`src/rtl/bus_pkg.sv`:
```
// Shared constants for the CPU datapath bus arbiter: source select codes,
// source count, select width and FSM state encoding.
package bus_pkg;

  localparam int unsigned NUM_SRC = 24;
  localparam int unsigned SEL_W   = 5;

  localparam logic [4:0] SRC_R0     = 5'd0;
  localparam logic [4:0] SRC_R1     = 5'd1;
  localparam logic [4:0] SRC_R2     = 5'd2;
  localparam logic [4:0] SRC_R3     = 5'd3;
  localparam logic [4:0] SRC_R4     = 5'd4;
  localparam logic [4:0] SRC_R5     = 5'd5;
  localparam logic [4:0] SRC_R6     = 5'd6;
  localparam logic [4:0] SRC_R7     = 5'd7;
  localparam logic [4:0] SRC_R8     = 5'd8;
  localparam logic [4:0] SRC_R9     = 5'd9;
  localparam logic [4:0] SRC_R10    = 5'd10;
  localparam logic [4:0] SRC_R11    = 5'd11;
  localparam logic [4:0] SRC_R12    = 5'd12;
  localparam logic [4:0] SRC_R13    = 5'd13;
  localparam logic [4:0] SRC_R14    = 5'd14;
  localparam logic [4:0] SRC_R15    = 5'd15;
  localparam logic [4:0] SRC_HI     = 5'd16;
  localparam logic [4:0] SRC_LO     = 5'd17;
  localparam logic [4:0] SRC_ZHI    = 5'd18;
  localparam logic [4:0] SRC_ZLOW   = 5'd19;
  localparam logic [4:0] SRC_PC     = 5'd20;
  localparam logic [4:0] SRC_MDR    = 5'd21;
  localparam logic [4:0] SRC_INPORT = 5'd22;
  localparam logic [4:0] SRC_CSIGN  = 5'd23;

  // FSM state encoding
  localparam logic [1:0] ST_IDLE       = 2'd0;
  localparam logic [1:0] ST_GRANT      = 2'd1;
  localparam logic [1:0] ST_TURNAROUND = 2'd2;

endpackage

```
`src/rtl/rr_priority_picker.sv`:
```
// Combinational round-robin search: first requester after 'last', wrapping
// from NUM_SRC-1 back to 0.
module rr_priority_picker #(
  parameter int unsigned NUM_SRC = 24
) (
  input  logic [NUM_SRC-1:0]         req,
  input  logic [bus_pkg::SEL_W-1:0]  last,
  output logic                       found,
  output logic [bus_pkg::SEL_W-1:0]  index
);
  import bus_pkg::*;

  // Two ascending passes: indices above last first, then the wrapped part.
  always_comb begin
    found = 1'b0;
    index = '0;
    for (int unsigned j = 0; j < NUM_SRC; j++) begin
      if (!found && req[j] && (j > 32'(last))) begin
        found = 1'b1;
        index = SEL_W'(j);
      end
    end
    for (int unsigned j = 0; j < NUM_SRC; j++) begin
      if (!found && req[j] && (j <= 32'(last))) begin
        found = 1'b1;
        index = SEL_W'(j);
      end
    end
  end

endmodule

```
`src/rtl/bus_arbiter.sv`:
```
// Round-robin arbiter for the shared datapath bus with a hold limit and a
// mandatory one-cycle turnaround between drivers.
module bus_arbiter #(
  parameter int unsigned NUM_SRC  = 24,
  parameter int unsigned MAX_HOLD = 8
) (
  input  logic                       clock,
  input  logic                       clear,
  input  logic [NUM_SRC-1:0]         req,
  output logic [NUM_SRC-1:0]         grant,
  output logic [bus_pkg::SEL_W-1:0]  bus_select,
  output logic                       bus_valid,
  output logic                       hold_timeout
);
  import bus_pkg::*;

  logic [1:0]         state_q, state_d;
  logic [NUM_SRC-1:0] grant_q, grant_d;
  logic [SEL_W-1:0]   sel_q, sel_d;
  logic               valid_q, valid_d;
  logic               tmo_q, tmo_d;
  logic [3:0]         cnt_q, cnt_d;
  logic [SEL_W-1:0]   last_q, last_d;

  logic               pick_found;
  logic [SEL_W-1:0]   pick_index;
  logic               held_req;

  rr_priority_picker #(
    .NUM_SRC (NUM_SRC)
  ) u_picker (
    .req   (req),
    .last  (last_q),
    .found (pick_found),
    .index (pick_index)
  );

  assign held_req = |(req & grant_q);

  always_comb begin
    state_d = state_q;
    grant_d = '0;
    sel_d   = '0;
    valid_d = 1'b0;
    tmo_d   = 1'b0;
    cnt_d   = cnt_q;
    last_d  = last_q;
    unique case (state_q)
      ST_IDLE, ST_TURNAROUND: begin
        if (pick_found) begin
          state_d = ST_GRANT;
          grant_d = NUM_SRC'(1) << pick_index;
          sel_d   = pick_index;
          valid_d = 1'b1;
          cnt_d   = 4'd1;
          last_d  = pick_index;
        end else begin
          state_d = ST_IDLE;
          cnt_d   = '0;
        end
      end
      ST_GRANT: begin
        // A dropped request wins over the limit, so no pulse on a normal release.
        if (!held_req) begin
          state_d = ST_TURNAROUND;
          cnt_d   = '0;
        end else if (cnt_q == 4'(MAX_HOLD)) begin
          state_d = ST_TURNAROUND;
          tmo_d   = 1'b1;
          cnt_d   = '0;
        end else begin
          grant_d = grant_q;
          sel_d   = sel_q;
          valid_d = 1'b1;
          cnt_d   = (cnt_q == 4'hF) ? cnt_q : cnt_q + 4'd1;
        end
      end
      default: begin
        state_d = ST_IDLE;
        cnt_d   = '0;
      end
    endcase
  end

  always_ff @(posedge clock) begin
    if (clear) begin
      state_q <= ST_IDLE;
      grant_q <= '0;
      sel_q   <= '0;
      valid_q <= 1'b0;
      tmo_q   <= 1'b0;
      cnt_q   <= '0;
      last_q  <= SEL_W'(NUM_SRC - 1);
    end else begin
      state_q <= state_d;
      grant_q <= grant_d;
      sel_q   <= sel_d;
      valid_q <= valid_d;
      tmo_q   <= tmo_d;
      cnt_q   <= cnt_d;
      last_q  <= last_d;
    end
  end

  assign grant        = grant_q;
  assign bus_select   = sel_q;
  assign bus_valid    = valid_q;
  assign hold_timeout = tmo_q;

endmodule
```
`config.mk`:
```
export PLATFORM = asap7
export DESIGN_NAME = bus_arbiter
export DESIGN_NICKNAME = d
export VERILOG_FILES = /design/src/rtl/bus_pkg.sv /design/src/rtl/rr_priority_picker.sv /design/src/rtl/bus_arbiter.sv
export SDC_FILE = /design/constraint.sdc
export NUM_CORES = 1
export LEC_CHECK = 0
export BUFFER_PORTS_ARGS = -buffer_cell BUFx2_ASAP7_75t_R
export CORE_MARGIN = 2.5
export CORE_UTILIZATION = 50
export CORNER = BC
export CTS_CLUSTER_SIZE = 40
export DETAILED_ROUTE_END_ITERATION = 6
export GPL_TIMING_DRIVEN = 0
export MAX_ROUTING_LAYER = M5
export PLACE_DENSITY = 0.81
export SKIP_CTS_REPAIR_TIMING = 1
export SLEW_MARGIN = 30
export SYNTH_ARGS = -nofsm -noshare
export SYNTH_HDL_FRONTEND = slang
export SYNTH_HIERARCHICAL = 1
export SYNTH_MINIMUM_KEEP_SIZE = 0
export SYNTH_SLANG_ARGS = --single-unit
```
`constraint.sdc`:
```
# times in ps, capacitances in fF
create_clock -name clock -period 440 [get_ports clock]
set_input_delay 88 -clock clock [delete_from_list [all_inputs] [get_ports clock]]
set_output_delay 88 -clock clock [all_outputs]
set_load 2 [all_outputs]
```
==> results of run 1 <==
[cell families (layout without fill, tap and decap cells)]
logic type / count (synthesis) / in the layout / synth area share (%)
and+or+nand+nor: 170 / 170 / 33.4
AOI/OAI and AO/OA: 109 / 109 / 26.8
buffers and inverters: 104 / 167 / 14.2
DFF: 42 / 42 / 25.2
xor gates and xnor gates: 1 / 1 / 0.330
[flip-flops by register name, indices dropped and copies added, names as in the netlist]
name / cells
grant: 24
bus_select: 5
last_q: 5
cnt_q: 4
state_q: 2
bus_valid: 1
hold_timeout: 1
[where the power goes]
group | internal, mW | switching, mW
clock network | 0.0346 | 0.0517
registers | 0.209 | 0.0226
logic | 0.342 | 0.481
total | 0.585 | 0.555
[per-layer routing]
| metal | global-route usage, % | up-vias | wire length, um |
|---|---|---|---|
| M2 | 13.5 | 2203 | 447 |
| M7 | - | - | 0 |
| M6 | - | 0 | 0 |
| M1 | - | 1626 | - |
| M4 | 2.05 | 51 | 120 |
| M5 | 1.99 | 0 | 50 |
| M3 | 14.8 | 296 | 666 |
[final cells by class]
cell class | instances | area [sq um]
fill | 506 | 37.0
multi-input combinational | 280 | 29.4
sequential | 42 | 12.2
timing repair buffer | 55 | 4.01
inverter | 78 | 3.94
buffer | 26 | 2.97
tap | 70 | 2.04
clock buffer | 6 | 0.598
clock inverter | 2 | 0.190
[critical path, stage by stage (launching register included)]
cell,delay (ps)
DFFHQNx1,46
INVx1,23
BUFx4f,25
AND4x1,16
OR3x1,28
NAND2x1,16
AOI211x1,21
AND2x4,31
AO33x2,32
OR4x1,27
OR5x1,32
BUFx2,25
INVx1,15
AND2x2,20
AND4x1,22
AO21x1,12
[path summary, 6_finish.rpt]
path / start / to / cells past startpoint
max reg2reg: last_q[3] / grant[14] / 15
min reg2reg: bus_select[2] / bus_select[2] / 2
min: bus_select[2] / bus_select[2] / 2
max: last_q[3] / grant[14] / 15
[cell usage in the layout, fill, tap and decap left out, types with 14 or more instances in the layout]
| cell type | n |
|---|---|
| INVx2 | 14 |
| INVx1 | 53 |
| OR3x1 | 22 |
| BUFx2 | 70 |
| DFFHQNx1 | 42 |
| AND3x1 | 20 |
| AND4x1 | 23 |
| AO21x1 | 33 |
| NOR2x1 | 18 |
| AND2x2 | 26 |
| NAND2x1 | 24 |
| AO32x1 | 19 |
[stage by stage]
stage | instance area (sq um) | hold slack [ps] | worst slack [ps]
2_1_floorplan | 48.5 | 46.0 | 64.8
3_3_place_gp | 54.6 | 45.9 | 20.8
3_5_place_dp | 54.6 | 46.3 | 20.7
4_1_cts | 55.4 | 47.8 | 42.2
5_1_grt | 55.4 | 49.7 | 28.1
6_report | 55.4 | 47.5 | 36.0
==> impl_metrics.yaml, run 1 <==
run_status:
  outcome: "finished clean"
floorplanning:
  die_height_um: 14.9
  core-area_sq_um: 92.4
  floorplan.io_pins: 57
  cell_rows: 35
  dieWidth_um: 14.9
  die_area_sq_um: 221
  initial_utilization_pct: 52.5
layout:
  final_util_pct: 60.0
  drive_above_1_share_pct: 36.8
  layout_area_overhead_pct: 14.1
  layout.nets: 514
  final-instance-count-excl-fill: 559
  antenna-diode-count: 0
synth:
  synth.most_common_cell: "INVx1"
  synth_cells: 426
  synth.area.top_cells: "DFFHQNx1 (25%), AO21x1 (5.9%), AND4x1 (4.8%), INVx1 (4.8%), AND2x2 (4.7%)"
  mappedNetlistArea_sq_um: 48.5
  postSynthNetCount: 452
  synth-warning-count: 33
  post-synth-top-area-fraction_pct: 25.2
  syn_avg_cell_area_sq_um: 0.114
  synth_top_flop_cell: "DFFHQNx1"
  seq_area_frac_synth_pct: 25.2
  synth_seq_cells: 42
  cell_type_with_the_highest_aggregate_area_in_the_netlist: "DFFHQNx1"
  synth_async_sr_flop_share_pct: 0
  yosysUniqueCellTypes: 43
  synth_common_cells: "INVx1 (53), DFFHQNx1 (42), AO21x1 (33), AND2x2 (26), NAND2x1 (24)"
clocking:
  cts_tree: "built"
  clkSlewWorstSetupHoldPaths_ps: 32
  cts_buffer_depth: 2
  clock_sink_count: 42
  cts-buffers-inserted: 5
  clkLatencyLatePin_ps: 41
  clock_tree.htree_level_count: 2
  clock-root-buffer: "BUFx2"
timing:
  setup_violations: 0
  finalSetupTns_ps: 0
  max_clock_freq_ghz: 2.48
  maxSlewViolCount: 0
  grt_setup_unrepaired: "no"
  timing_worst_slew_pin_value_ps: 61.0
  finalCritPeriodShare_pct: 91.8
  worst_slew_margin_rel_pct: 80.9
  clock-skew-final_ps: 4.65
  hold_viol_final: 0
  post-route-min-period_ps: 404
detailed_routing:
  drcViolationCount: 0
  vias_per_cell: 7.47
  detail_route.first_pass.iterations: 4
  vias: 4176
  routed_wirelength_um: 1280
  final_antenna_net_count: 0
  route.detailed.wl_per_inst_um: 2.30
  first_iter_violations: 99
critical_path:
  endpoint_kind: "flip-flop"
  cp_data_arrival_time_ps: 438
  critical_path_peak_fanout: 10
  reg2reg_slack_ps: 36
  worstPathRequired_ps: 474
  worstSetupPathType: "flip-flop to flip-flop"
  worst_setup_path_start_kind: "flip-flop"
placement:
  dp_hpwl_um: 1060
  place.port_buffers: 55
  globalplace.congestion: 0.628
  dp_cells: 551
global_routing:
  grt_pass1_vias: 3856
  grt_pass1_wl_um: 1980
  track_usage_pct: 8.77
  grt_start_max_net_pins: 15
  globalRoute.totalOverflow: 0
pwr:
  vdd_ir_drop_max_v: 0.00529
  total_power_mw: 1.14
  power_density_nw_per_um2: 20600
  power.static_leakage_nw: 37.5
job:
  max_cap_violations: 0
hold_path:
  type_of_the_tightest_min_delay_check: "flip-flop to flip-flop"
(Power assumes the default switching activity.)
==> inputs of run 2 (changes only) <==
- ABC_AREA: not set -> 1
- PLACE_DENSITY: 0.81 -> 0.8
- clock period: 440 -> 490 ps (I/O delays scaled with it)
==> impl_metrics.yaml, run 2 <==
pwr:
  power.static_leakage_nw: 42.4
  vdd_ir_drop_max_v: 0.00712
  power_density_nw_per_um2: 17500
clocking:
  cts-buffers-inserted: 5
  clkLatencyLatePin_ps: 41
  clock_tree.htree_level_count: 2
  cts_buffer_depth: 2
  clock_sink_count: 42
  clkSlewWorstSetupHoldPaths_ps: 28
  clock-root-buffer: "BUFx2"
  cts_tree: "built"
detailed_routing:
  vias: 4545
  route.detailed.wl_per_inst_um: 2.02
  detail_route.first_pass.iterations: 4
  vias_per_cell: 6.88
  first_iter_violations: 97
  routed_wirelength_um: 1330
  drcViolationCount: 0
  final_antenna_net_count: 0
timing:
  worst_slew_margin_rel_pct: 84.1
  hold_viol_final: 0
  timing_worst_slew_pin_value_ps: 50.9
  grt_setup_unrepaired: "yes"
  setup_violations: 0
  clock-skew-final_ps: 3.83
  max_clock_freq_ghz: 2.07
  maxSlewViolCount: 0
  post-route-min-period_ps: 483
  finalCritPeriodShare_pct: 98.6
  hold_slack_ps: 47.8
critical_path:
  worst_setup_path_start_kind: "input port"
  critical-path-top-delay-family: "simple AND/OR/NAND/NOR gates"
  crit_path_frequent_cell: "NAND3x2"
  critical_path_peak_fanout: 10
  worstPathRequired_ps: 518
  endpoint_kind: "flip-flop"
  cp_data_arrival_time_ps: 511
  worst-path-buf-inv: 3
  cpMaxStageDelayCell: "OR5x1"
  max_stage_delay_ps: 37
  worstPathCellList: "BUFx2 -> INVx1 -> AO21x1 -> AOI21x1 -> NOR2x1 -> NAND2x2 -> NOR3x2 -> NAND3x2 -> NOR3x2 -> NAND3x2 -> NOR3x2 -> NAND3x2 -> NOR3x2 -> NAND3x2 -> NOR2x2 -> NAND3x2 -> NOR2x2 -> NAND3x2 -> NAND2x1 -> BUFx3 -> OR5x1 -> AOI21x1"
  worstSetupPathType: "input port to flip-flop"
layout:
  final-instance-count-excl-fill: 661
  multi_input_comb_area_sq_um: 38.2
  layout.nets: 610
  final_util_pct: 61.7
  final_common_cell: "INVx1"
  fillers: 554
  mostFrequentLayoutCells: "INVx1 (77), BUFx2 (74), NOR2x1 (51)"
  layout_area_overhead_pct: 17.5
  largest_register_ffs: 24
  antenna-diode-count: 0
  area_taken_by_flip_flops_and_latches_sq_um: 12.2
  drive_above_1_share_pct: 33.2
job:
  max_cap_violations: 0
global_routing:
  top_usage_layer: "M3"
  grt_start_max_net_pins: 13
  grt_pass1_wl_um: 2050
  grt.m4_usage_pct: 1.65
  grt_util_m3_pct: 13.8
  globalRoute.totalOverflow: 0
  gr-usage-m2_pct: 12.7
  grt_pass1_vias: 4159
  track_usage_pct: 8.19
floorplanning:
  dieWidth_um: 15.7
  initial_utilization_pct: 52.5
  floorplan.io_pins: 57
  core-area_sq_um: 109
  die_height_um: 15.7
  die_area_sq_um: 246
  cell_rows: 38
synth:
  synth_comb_area_leader: "simple AND/OR/NAND/NOR gates"
  cell_type_with_the_highest_aggregate_area_in_the_netlist: "DFFHQNx1"
  synthAdderAreaFrac_pct: 0
  yosysUniqueCellTypes: 36
  synth.most_common_cell: "INVx1"
  syn_avg_cell_area_sq_um: 0.115
  synth_cells: 497
  post-synth-top-area-fraction_pct: 21.5
  synth_common_cells: "INVx1 (83), NOR2x1 (52), AOI21x1 (48), NAND2x1 (46), DFFHQNx1 (42)"
  seq_area_frac_synth_pct: 21.5
  synth_seq_cells: 42
  yosys.area_share.xor_xnor_pct: 0.282
  synth_top_flop_cell: "DFFHQNx1"
  yosys.area_share.simple_pct: 45.8
  synth.area.top_cells: "DFFHQNx1 (21%), NAND3x1 (10%), AOI21x1 (9.8%), NOR2x1 (8.0%), NAND2x1 (7.1%)"
  mappedNetlistArea_sq_um: 57.0
  synth_compound_area_share_pct: 20.1
  postSynthNetCount: 523
  synth_async_sr_flop_share_pct: 0
  synth-warning-count: 33
placement:
  dp_hpwl_um: 1080
  place.port_buffers: 56
  globalplace.congestion: 0.614
  dp_cells: 629
hold_path:
  type_of_the_tightest_min_delay_check: "flip-flop to flip-flop"
run_status:
  outcome: "finished clean"
run 2: per-layer routing:
layer | wire length [um] | share of wire (%) | vias up
M4 | 108 | 8.1 | 57
M2 | 435 | 33 | 2441
M3 | 717 | 54 | 246
M1 | - | - | 1801
M6 | 0 | 0 | 0
M7 | 0 | 0 | -
M5 | 70 | 5.3 | 0
run 2: worst min-delay path, cell delays in order (launching register included):
cell and delay, ps:
DFFHQNx1 40, INVx2 7, AO21x1 15
run 2: area by class of cell:
type / count / area share (%)
Multi-Input combinational cell: 329 / 57.0
Sequential cell: 42 / 18.3
Timing Repair Buffer: 80 / 9.21
Inverter: 104 / 7.56
Buffer: 22 / 3.42
Tap cell: 76 / 3.31
Clock buffer: 8 / 1.18
run 2: kinds of logic (layout without fill, tap and decap cells):
family / Yosys count / count (layout)
and+or+nand+nor: 225 / 225
buffers and inverters: 126 / 214
DFF: 42 / 42
xor gates and xnor gates: 1 / 1
AOI/OAI and AO/OA: 103 / 103
run 2: worst paths after layout:
| path | cells after the start | to | slack, ps | start |
|---|---|---|---|---|
| worst min register to register | 2 | last_q[4] | 48 | last_q[4] |
| worst max-delay path | 22 | grant[4] | 7 | req[6] |
| worst max register to register | 22 | grant[4] | 10 | last_q[4] |
| worst min-delay path | 2 | last_q[4] | 48 | last_q[4] |
run 2: stage by stage:
stage	setup WS [ps]	setup TNS (ps)	power, mW	instance area (sq um)
3_3_place_gp	-42.9	-719	1.00	63.3
5_1_grt	-5.79	-55.4	1.21	67.0
3_5_place_dp	-47.3	-880	1.01	63.3
6_report	6.96	0	1.17	67.0
2_1_floorplan	7.11	0	0.899	57.0
4_1_cts	-17.8	-151	1.09	64.0
run 2: power by group:
part	switching [mW]	internal, mW	leakage [nW]
Sequential	0.0160	0.185	6.79
Combinational	0.545	0.352	35.0
Clock	0.0417	0.0351	0.576
Total	0.603	0.572	42.4
==> inputs of run 3 (changes only) <==
- GPL_TIMING_DRIVEN: 0 -> not set
==> impl_metrics.yaml, run 3 (synthesis results as in run 2) <==
global_routing:
  grt_pass1_wl_um: 2020
  grt_start_max_net_pins: 40
  globalRoute.totalOverflow: 0
  track_usage_pct: 8.16
  grt_pass1_vias: 4079
timing:
  max_clock_freq_ghz: 2.12
  finalCritPeriodShare_pct: 96.4
  grt_setup_unrepaired: "no"
  worst_slew_margin_rel_pct: 47.4
  clock-skew-final_ps: 4.47
  post-route-min-period_ps: 473
  maxSlewViolCount: 0
  hold_slack_ps: 48.7
  finalSetupTns_ps: 0
  hold_viol_final: 0
  timing_worst_slew_pin_value_ps: 168
  setup_violations: 0
layout:
  antenna-diode-count: 0
  fillers: 582
  layout_area_overhead_pct: 12.3
  area_taken_by_flip_flops_and_latches_sq_um: 12.2
  layout.nets: 580
  final_util_pct: 58.9
  multi_input_comb_area_sq_um: 37.7
  largest_register_ffs: 24
  drive_above_1_share_pct: 28.5
  mostFrequentLayoutCells: "INVx1 (77), BUFx2 (62), NOR2x1 (52)"
  final_common_cell: "INVx1"
pwr:
  power_density_nw_per_um2: 17200
  power.static_leakage_nw: 39.0
  vdd_ir_drop_max_v: 0.00584
placement:
  place.port_buffers: 56
  globalplace.congestion: 0.635
  dp_hpwl_um: 1080
detailed_routing:
  first_iter_violations: 81
  routed_wirelength_um: 1300
  route.detailed.wl_per_inst_um: 2.06
  detail_route.first_pass.iterations: 4
  drcViolationCount: 0
  final_antenna_net_count: 0
  vias: 4275
  vias_per_cell: 6.77
clocking:
  clkLatencyLatePin_ps: 42
  clkSlewWorstSetupHoldPaths_ps: 30
  cts_tree: "built"
  clock-root-buffer: "BUFx2"
  cts_buffer_depth: 2
  clock_tree.htree_level_count: 2
  clock_sink_count: 42
  cts-buffers-inserted: 5
hold_path:
  type_of_the_tightest_min_delay_check: "flip-flop to flip-flop"
critical_path:
  cp_data_arrival_time_ps: 501
  critical_path_peak_fanout: 10
  endpoint_kind: "flip-flop"
  worstPathRequired_ps: 519
  worstSetupPathType: "flip-flop to flip-flop"
  worst_setup_path_start_kind: "flip-flop"
floorplanning:
  floorplan.io_pins: 57
  die_height_um: 15.7
  cell_rows: 38
  die_area_sq_um: 246
  core-area_sq_um: 109
  initial_utilization_pct: 52.5
  dieWidth_um: 15.7
run_status:
  outcome: "finished clean"
job:
  max_cap_violations: 0
## run 3: cell count changes in the layout (fill, tap and decap cells not counted), sizes merged
cell	previous run	this run
BUF	110	79
INV	104	105
## run 3: worst paths after layout
| kind | startpoint | end | slack, ps | cells past startpoint |
|---|---|---|---|---|
| setup reg to reg | last_q[4] | grant[4] | 17 | 22 |
| hold / removal | cnt_q[2] | hold_timeout | 49 | 2 |
| setup / recovery | last_q[4] | grant[4] | 17 | 22 |
| hold reg to reg | cnt_q[2] | hold_timeout | 49 | 2 |
## run 3: routing by layer
metal  global-route usage [%]  wire length (um)  up-vias
M2                       12.4               445     2256
M3                       13.9               690      230
M6                          -                 0        0
M4                       1.64               102       49
M5                       2.20                59        0
M7                          -                 0        -
M1                          -                 -     1740
## run 3: critical path: stages (launching register included)
cell and delay [ps]:
DFFHQNx1 42, INVx2 20, INVx3 20, OAI21x1 16, NOR2x1 17, NOR2x2 15
NAND3x2 21, NOR3x2 17, NAND3x2 16, NOR3x2 17, NAND3x2 18, NOR3x2 16
NAND3x2 19, NOR3x2 19, NAND3x2 16, BUFx3 20, NOR2x1 14, OR3x1 26
AOI21x1 12, NAND2x1 19, BUFx6f 22, OR5x1 37, AOI21x1 9
## run 3: area by class of cell
type                            count  area share (%)
Inverter                          104            7.89
Tap cell                           76            3.46
Timing Repair Buffer               72            9.03
Clock buffer                        7            1.37
Sequential cell                    42            19.1
Clock inverter                      1           0.114
Multi-Input combinational cell    329            59.0
## run 3: per-stage QoR
step / power [mW] / area [sq um] / setup slack (ps) / std cells
2_1_floorplan: 0.899 / 57.0 / 7.11 / 497
4_1_cts: 1.09 / 63.8 / 0.0684 / 631
6_report: 1.10 / 64.0 / 17.4 / 631
3_5_place_dp: 1.00 / 62.9 / -20.3 / 623
3_3_place_gp: 0.986 / 62.7 / -10.0 / 622
5_1_grt: 1.14 / 64.0 / 0.727 / 631
## run 3: where the power goes
group          total (mW)  internal [mW]  switching [mW]
Clock              0.0898         0.0447          0.0451
Sequential          0.201          0.185          0.0160
Combinational       0.807          0.291           0.516
